`src/rtl/fifo_wr_arb_pkg.sv`:
```
// Shared types and constants for the FIFO write-port round-robin arbiter.
package fifo_wr_arb_pkg;

  typedef enum logic [0:0] {ARB_IDLE, ARB_BURST} arb_state_t;

  localparam int unsigned STAT_W = 16;

  // Increment that sticks at all-ones instead of wrapping.
  function automatic logic [STAT_W-1:0] sat_inc(input logic [STAT_W-1:0] v);
    return (&v) ? v : v + STAT_W'(1);
  endfunction

endpackage

```
`src/rtl/fifo_wr_arbiter_rr_pick.sv`:
```
// Combinational round-robin picker: first asserted request at or after i_rr_ptr, mod N.
module rr_pick #(
  parameter int unsigned N = 4,
  localparam int unsigned IW = $clog2(N)
) (
  input  logic [N-1:0]  i_req,
  input  logic [IW-1:0] i_rr_ptr,
  output logic [N-1:0]  o_grant,
  output logic [IW-1:0] o_idx
);

  always_comb begin
    logic [IW-1:0] k;
    logic          found;
    o_grant = '0;
    o_idx   = '0;
    found   = 1'b0;
    k       = '0;
    for (int unsigned i = 0; i < N; i++) begin
      k = IW'((32'(i_rr_ptr) + i) % N);
      if (!found && i_req[k]) begin
        found      = 1'b1;
        o_grant[k] = 1'b1;
        o_idx      = k;
      end
    end
  end

endmodule

```
`src/rtl/fifo_wr_arbiter.sv`:
```
// Round-robin arbiter sharing one FIFO write port among N requesters, burst-limited.
// Optional statistics outputs enabled by defining FIFO_WR_ARB_STATS_EN.
module fifo_wr_arbiter
  import fifo_wr_arb_pkg::*;
#(
  parameter int unsigned N         = 4,
  parameter int unsigned WIDTH     = 8,
  parameter int unsigned MAX_BURST = 4
) (
  input  logic             i_clk,
  input  logic             i_reset_n,
  input  logic [N-1:0]     i_req,
  input  logic [WIDTH-1:0] i_data [N],
  input  logic [N-1:0]     i_last,
  output logic [N-1:0]     o_ready,
  input  logic             i_full,
  output logic             o_wr_en,
  output logic [WIDTH-1:0] o_wr_data,
  output logic [N-1:0]     o_grant,
  output logic             o_busy
`ifdef FIFO_WR_ARB_STATS_EN
  ,
  output logic [STAT_W-1:0] o_beat_cnt [N],
  output logic [STAT_W-1:0] o_stall_cnt
`endif
);

  localparam int unsigned IW  = $clog2(N);
  localparam int unsigned BCW = $clog2(MAX_BURST + 1);

  arb_state_t     state_q;
  logic [N-1:0]   grant_q;
  logic [IW-1:0]  gidx_q;
  logic [IW-1:0]  rr_ptr_q, rr_ptr_d;
  logic [BCW-1:0] beat_cnt_q, beat_cnt_d;

  logic [N-1:0]   pick_grant;
  logic [IW-1:0]  pick_idx;
  logic           busy, req_g, last_g, xfer, at_limit, release_burst;

  rr_pick #(.N(N)) u_pick (
    .i_req    (i_req),
    .i_rr_ptr (rr_ptr_q),
    .o_grant  (pick_grant),
    .o_idx    (pick_idx)
  );

  always_comb begin
    busy          = (state_q == ARB_BURST);
    req_g         = i_req[gidx_q];
    last_g        = i_last[gidx_q];
    xfer          = busy & req_g & ~i_full;
    at_limit      = (beat_cnt_q == BCW'(MAX_BURST - 1));
    // An abandoned grant (req dropped) releases even while the FIFO is full.
    release_burst = busy & (~req_g | (xfer & (last_g | at_limit)));
    rr_ptr_d      = (gidx_q == IW'(N - 1)) ? '0 : gidx_q + IW'(1);
    beat_cnt_d    = xfer ? beat_cnt_q + BCW'(1) : beat_cnt_q;
  end

  assign o_ready   = (busy & ~i_full) ? grant_q : '0;
  assign o_wr_en   = xfer;
  assign o_wr_data = i_data[gidx_q];
  assign o_grant   = grant_q;
  assign o_busy    = busy;

  always_ff @(posedge i_clk or negedge i_reset_n) begin
    if (!i_reset_n) begin
      state_q    <= ARB_IDLE;
      grant_q    <= '0;
      gidx_q     <= '0;
      rr_ptr_q   <= '0;
      beat_cnt_q <= '0;
    end else begin
      case (state_q)
        ARB_IDLE: begin
          if (|i_req) begin
            state_q    <= ARB_BURST;
            grant_q    <= pick_grant;
            gidx_q     <= pick_idx;
            beat_cnt_q <= '0;
          end
        end
        ARB_BURST: begin
          if (release_burst) begin
            state_q    <= ARB_IDLE;
            grant_q    <= '0;
            beat_cnt_q <= '0;
            rr_ptr_q   <= rr_ptr_d;
          end else begin
            beat_cnt_q <= beat_cnt_d;
          end
        end
        default: begin
          state_q <= ARB_IDLE;
          grant_q <= '0;
        end
      endcase
    end
  end

`ifdef FIFO_WR_ARB_STATS_EN
  logic [STAT_W-1:0] beat_stat_q [N];
  logic [STAT_W-1:0] stall_q;

  for (genvar k = 0; k < N; k++) begin : g_beat_stat
    always_ff @(posedge i_clk or negedge i_reset_n) begin
      if (!i_reset_n) begin
        beat_stat_q[k] <= '0;
      end else if (xfer && gidx_q == IW'(k)) begin
        beat_stat_q[k] <= sat_inc(beat_stat_q[k]);
      end
    end
  end

  always_ff @(posedge i_clk or negedge i_reset_n) begin
    if (!i_reset_n) begin
      stall_q <= '0;
    end else if (busy && i_full && req_g) begin
      stall_q <= sat_inc(stall_q);
    end
  end

  assign o_beat_cnt  = beat_stat_q;
  assign o_stall_cnt = stall_q;
`else
  // Statistics counters are not built in this configuration.
`endif

endmodule
```
`config.mk`:
```
export PLATFORM = ihp-sg13g2
export DESIGN_NAME = fifo_wr_arbiter
export DESIGN_NICKNAME = d
export VERILOG_FILES = /design/src/rtl/fifo_wr_arb_pkg.sv /design/src/rtl/fifo_wr_arbiter_rr_pick.sv /design/src/rtl/fifo_wr_arbiter.sv
export SDC_FILE = /design/constraint.sdc
export NUM_CORES = 1
export LEC_CHECK = 0
export ABC_AREA = 1
export ABC_CLOCK_PERIOD_IN_PS = 1900
export BUFFER_PORTS_ARGS = -buffer_cell sg13g2_buf_2
export CELL_PAD_IN_SITES_DETAIL_PLACEMENT = 0
export CELL_PAD_IN_SITES_GLOBAL_PLACEMENT = 2
export CORE_AREA = 20 20 110 113
export DETAILED_ROUTE_END_ITERATION = 8
export DIE_AREA = 0 0 130 133
export PLACE_DENSITY = 0.83
export SLEW_MARGIN = 20
export SYNTH_ARGS = -nofsm -noshare
export SYNTH_HDL_FRONTEND = slang
export SYNTH_HIERARCHICAL = 1
export SYNTH_SLANG_ARGS = --single-unit
```
`constraint.sdc`:
```
create_clock -name i_clk -period 1.9 [get_ports i_clk]
set_clock_uncertainty 0.05 [all_clocks]
set_input_delay 0.57 -clock i_clk [delete_from_list [all_inputs] [get_ports i_clk]]
set_output_delay 0.57 -clock i_clk [all_outputs]
set_load 0.03 [all_outputs]
```
==> impl_metrics.ini, run 1 <==
[run_status]
outcome = finished, final reports clean

[cells_and_area]
fill_cells = 560
final_layout_size_suffix_gt1_frac = 0.332
antennaDiodeCount = 0
area_growth_pct = 24.9
sequential_cell_area_um2 = 588
final_nets = 322
multiInputGateArea_um2 = 1460

[critical_path]
required_ps = 1280
crit_arrival_ps = 1170
path_max_fanout = 4
critPathCaptureType = output pin
startpoint_type = primary input
crit_type = in -> out

[route]
via_per_inst = 5.23
totalWireLength_um = 5910
dr_total_vias = 1450
wl_per_cell_um = 21.3
drc_errors = 0
drtIter0Drc = 37
ant_nets = 0
firstDrtPassIters = 4

[global_route]
grt_max_degree = 9
grt_pass1_vias = 1446
antenna_found_initial = 0
grt_pass1_wl_um = 9230
track_usage = 0.0468
grt.overflow.total = 0

[synth]
syn_area_um2 = 2290
yosysUniqueCellTypes = 22
ys_seq_area_frac = 0.256
netlist_instances = 209
syn_area_per_cell_um2 = 11.0
synth_seq_cells = 12
synth_fp_nets = 252
synth_warnings = 4

[timing]
tightest_slew_ps = 238
relSlewSlack = 0.905
hold_violations = 0
period_minus_slack_ps = 1790
period_share = 0.943
clock.fmax_mhz = 558
setup_viol = 0
fin_tns_setup_ps = 0
drv_fanout = 0
slew_violations = 0
rsz0062_at_grt = false
fin_ws_ps = 109

[clock_tree]
clk_pin_slew_ps = 40
ctsHoldBuffers = 0
cts_setup_buffers = 0
clock_sinks = 12
cts_tree = built
clk_path_buf_depth = 2
clk_latency_ps = 170
cts.repair.resized = 0
numCtsBuffers = 3
htreeDepth = 1
cts_root_buf = buf_4

[power_and_ir_drop]
p_leak_nw = 316
power_density_nw_per_um2 = 638
vdd_drop_max_mv = 5.05

[flow_run]
drv_cap = 0

[die]
die_y_um = 133
start_util = 0.294
row_count = 23
fp.dieW_um = 130
top_level_ports = 61
die_area_um2 = 17300
n_tap_cell = 0
core_area_um2 = 7800

[hold_path]
hp-class = reg -> reg

[place]
dp_hpwl_um = 5200
pre_cts_ws_ps = 105
place_congestion = 0.531
io_buffer_count = 60
## kinds of logic after synthesis
kind of cell,Yosys count,synth area share
AND/OR/NAND/NOR,124,0.453
AO/OA/AOI/OAI,40,0.164
buffers and inverters,30,0.108
flip-flops,12,0.256
XOR/XNOR,3,0.0190
## cells in the mapped netlist, drive strengths merged
master / number / area share
nand2: 67 / 0.24
nor2: 28 / 0.095
inv: 24 / 0.065
a21oi: 22 / 0.087
nand3: 18 / 0.071
dfrbpq: 12 / 0.26
o21ai: 10 / 0.040
a22oi: 8 / 0.038
buf: 6 / 0.043
nor2b: 4 / 0.017
nor3: 4 / 0.016
xnor2: 3 / 0.019
nand2b: 1 / 0.0040
or2: 1 / 0.0040
or4: 1 / 0.0063
## area by class of cell
| type | count | area share |
|---|---|---|
| Timing Repair Buffer | 71 | 0.218 |
| Sequential cell | 12 | 0.205 |
| Multi-Input combinational cell | 167 | 0.509 |
| Inverter | 24 | 0.0519 |
| Clock buffer | 3 | 0.0152 |
## cell usage in the layout (no fill, tap or decap)
| cell type | synthesis | final |
|---|---|---|
| dfrbpq_1 | 12 | 12 |
| inv_4 | 2 | 2 |
| nor3_1 | 4 | 4 |
| nor2b_2 | 1 | 1 |
| buf_2 | 0 | 61 |
| inv_1 | 18 | 18 |
| or2_1 | 1 | 1 |
| xnor2_1 | 3 | 3 |
| nand2b_1 | 1 | 1 |
| nand2_1 | 50 | 50 |
| a22oi_1 | 8 | 8 |
| nor2_1 | 24 | 24 |
| a21oi_1 | 22 | 22 |
| nor2b_1 | 3 | 3 |
| buf_1 | 4 | 10 |
| inv_2 | 4 | 4 |
| nand3_1 | 18 | 18 |
| o21ai_1 | 10 | 10 |
| or4_1 | 1 | 1 |
| nand2_2 | 17 | 17 |
| buf_4 | 0 | 3 |
| nor2_2 | 4 | 4 |
## worst max-delay path, cell delays in order
cell     delay (ps)
buf_2            70
a21oi_1          70
a22oi_1         180
nand2_1         120
inv_1            50
buf_2           110
## flip-flops by register name (all words and copies together) (netlist names)
signal / count
rr_ptr_q: 2
beat_cnt_q: 3
o_busy: 1
o_grant: 4
gidx_q: 2
## through the flow
stage	cells	area (µm²)	power [W]	util	hold slack, ps
after floorplan	209	2290	0.00143	-	235
after global placement	274	2820	0.00175	0.362	255
after detailed placement	274	2820	0.00174	0.362	255
after CTS	277	2860	0.00185	0.367	268
after global routing	277	2860	0.00199	0.367	289
final	277	2860	0.00183	0.367	266
## routing by layer
layer | global-route usage | wire [µm]
Metal5 | 0 | 0
Metal4 | 0 | 13
Metal3 | 0.0685 | 2400
Metal2 | 0.127 | 3490
## power breakdown
part	switching, W	internal (W)
Sequential	0.0000708	0.000462
Combinational	0.000786	0.000401
Clock	0.0000499	0.0000580
## path summary, 6_finish.rpt
kind	from	to	slack [ps]	cells past startpoint
max in group asynchronous	i_reset_n	beat_cnt_q[2]	950	2
min	beat_cnt_q[2]	beat_cnt_q[2]	270	2
max	i_req[1]	o_wr_en	110	6
max reg2reg	gidx_q[0]	o_grant[1]	410	12
min reg2reg	beat_cnt_q[2]	beat_cnt_q[2]	270	2
min in group asynchronous	i_reset_n	rr_ptr_q[1]	560	1
No activity file was read; power rests on OpenSTA's default activity.
==> inputs of run 2 (changes only) <==
--- a/config.mk
+++ b/config.mk
@@ -7,13 +7,13 @@
 export LEC_CHECK = 0
 export ABC_AREA = 1
 export ABC_CLOCK_PERIOD_IN_PS = 1900
-export BUFFER_PORTS_ARGS = -buffer_cell sg13g2_buf_2
 export CELL_PAD_IN_SITES_DETAIL_PLACEMENT = 0
 export CELL_PAD_IN_SITES_GLOBAL_PLACEMENT = 2
-export CORE_AREA = 20 20 110 113
+export CORE_AREA = 20 20 100 103
 export DETAILED_ROUTE_END_ITERATION = 8
-export DIE_AREA = 0 0 130 133
-export PLACE_DENSITY = 0.83
+export DIE_AREA = 0 0 120 123
+export DONT_BUFFER_PORTS = 1
+export PLACE_DENSITY = 0.82
 export SLEW_MARGIN = 20
 export SYNTH_ARGS = -nofsm -noshare
 export SYNTH_HDL_FRONTEND = slang
==> run 2 against run 1 <==
- setup slack gained 110 ps
- via count decreased by 9.7%
- highest routed layer unchanged
- global-route usage rose by 0.15 points
- clock power hardly changed
- flip-flop and latch count stayed put
- clock-buffer cell count unchanged
- die area shrank 15%
- sequential power is 4.5% higher
- cell count fell by 19%
- largest cell class unchanged
- register-to-register slack better by 50 ps
- combinational power fell by 8%
- hold slack better by 8.9 ps
==> impl_metrics.ini, run 2 (synthesis gave the netlist of run 1 again) <==
[cells_and_area]
multiInputGateArea_um2 = 1460
antennaDiodeCount = 0
area_growth_pct = 4.67
mostFrequentLayoutCells = 50 x nand2_1, 24 x nor2_1, 22 x a21oi_1
final_common_cell = nand2_1
final_nets = 269
sequential_cell_area_um2 = 588
fin_cells = 224
final_layout_size_suffix_gt1_frac = 0.179
fill_cells = 441
largest_reg_flops = 4

[timing]
drv_fanout = 0
period_minus_slack_ps = 1680
clock.fmax_mhz = 594
rsz0062_at_grt = false
setup_viol = 0
slew_violations = 0
tightest_slew_ps = 308
relSlewSlack = 0.877
period_share = 0.886
fin_tns_setup_ps = 0
hold_violations = 0

[route]
via_per_inst = 5.85
dr_total_vias = 1310
drtIter0Drc = 70
wl_per_cell_um = 23.3
firstDrtPassIters = 4
totalWireLength_um = 5210
ant_nets = 0
drc_errors = 0

[die]
core_area_um2 = 6330
fp.dieW_um = 120
row_count = 21
n_tap_cell = 0
top_level_ports = 61
die_y_um = 123
start_util = 0.363
die_area_um2 = 14800

[clock_tree]
clk_pin_slew_ps = 40
clock_sinks = 12
ctsHoldBuffers = 0
htreeDepth = 1
clk_latency_ps = 170
cts_setup_buffers = 0
clk_path_buf_depth = 2
cts.repair.resized = 0
numCtsBuffers = 3
cts_tree = built
cts_root_buf = buf_4

[critical_path]
required_ps = 1280
crit_arrival_ps = 1060
cp_top_family = buffers and inverters
startpoint_type = flop
cpMostUsedCell = buf_1
ff2ff_setup_slack_ps = 460
cpMaxStageDelayCell = dfrbpq_1
critPathCaptureType = output pin
path_max_fanout = 7
crit_type = reg -> out
cp_cell_sequence = buf_1 > buf_1 > a21oi_1 > a22oi_1 > buf_2
cp_num_buf_inv = 3
cpPeakStageDelay_ps = 280

[global_route]
grt_pass1_wl_um = 8080
grt.overflow.total = 0
grt_max_degree = 13
track_usage = 0.0483
antenna_found_initial = 0
grt_pass1_vias = 1286

[place]
dp.cells = 221
place_congestion = 0.571
dp_hpwl_um = 4540
io_buffer_count = 0

[power_and_ir_drop]
vdd_drop_max_mv = 8.23
power_density_nw_per_um2 = 733
p_leak_nw = 249

[flow_run]
drv_cap = 0

[run_status]
outcome = finished, final reports clean

[hold_path]
hp-class = reg -> reg
[run 2: worst min-delay path: cells and delay by family (launching register included)]
| family | cells | cell delay, ps |
|---|---|---|
| flip-flops | 1 | 190 |
| AND/OR/NAND/NOR | 2 | 100 |
[run 2: worst paths after layout]
path / start / to / depth (start not counted)
max: gidx_q[0] / o_wr_data[1] / 5
min in group asynchronous: i_reset_n / beat_cnt_q[1] / 0
min: beat_cnt_q[2] / beat_cnt_q[2] / 2
min reg2reg: beat_cnt_q[2] / beat_cnt_q[2] / 2
max in group asynchronous: i_reset_n / rr_ptr_q[1] / 0
max reg2reg: gidx_q[0] / beat_cnt_q[2] / 12
[run 2: cell type report]
type | count | share of cell area
Sequential cell | 12 | 0.245
Timing Repair Buffer | 18 | 0.0673
Inverter | 24 | 0.0620
Clock buffer | 3 | 0.0181
Multi-Input combinational cell | 167 | 0.608
[run 2: per-layer routing]
layer   up-vias  wire, µm  global-route usage  part of all wire
Metal5        -         0                   0                 0
Metal4        0        31                   0            0.0060
Metal3       10      2530              0.0826              0.49
Metal2      583      2650               0.114              0.51
Metal1      717         -                   -                 -
[run 2: stage by stage]
stage | power (W) | hold slack [ps] | instance area (µm²) | setup slack [ps] | util
finish | 0.00176 | 275 | 2400 | 217 | 0.380
CTS | 0.00177 | 274 | 2400 | 207 | 0.380
floorplan | 0.00143 | 235 | 2290 | 229 | -
global route | 0.00191 | 301 | 2400 | 115 | 0.380
detailed placement | 0.00166 | 256 | 2360 | 245 | 0.373
global placement | 0.00167 | 259 | 2360 | 270 | 0.373
[run 2: power breakdown]
group	total [W]	internal (W)	switching (W)
sequential	0.000557	0.000463	0.0000944
combinational	0.00110	0.000361	0.000735
clock	0.000107	0.0000580	0.0000492
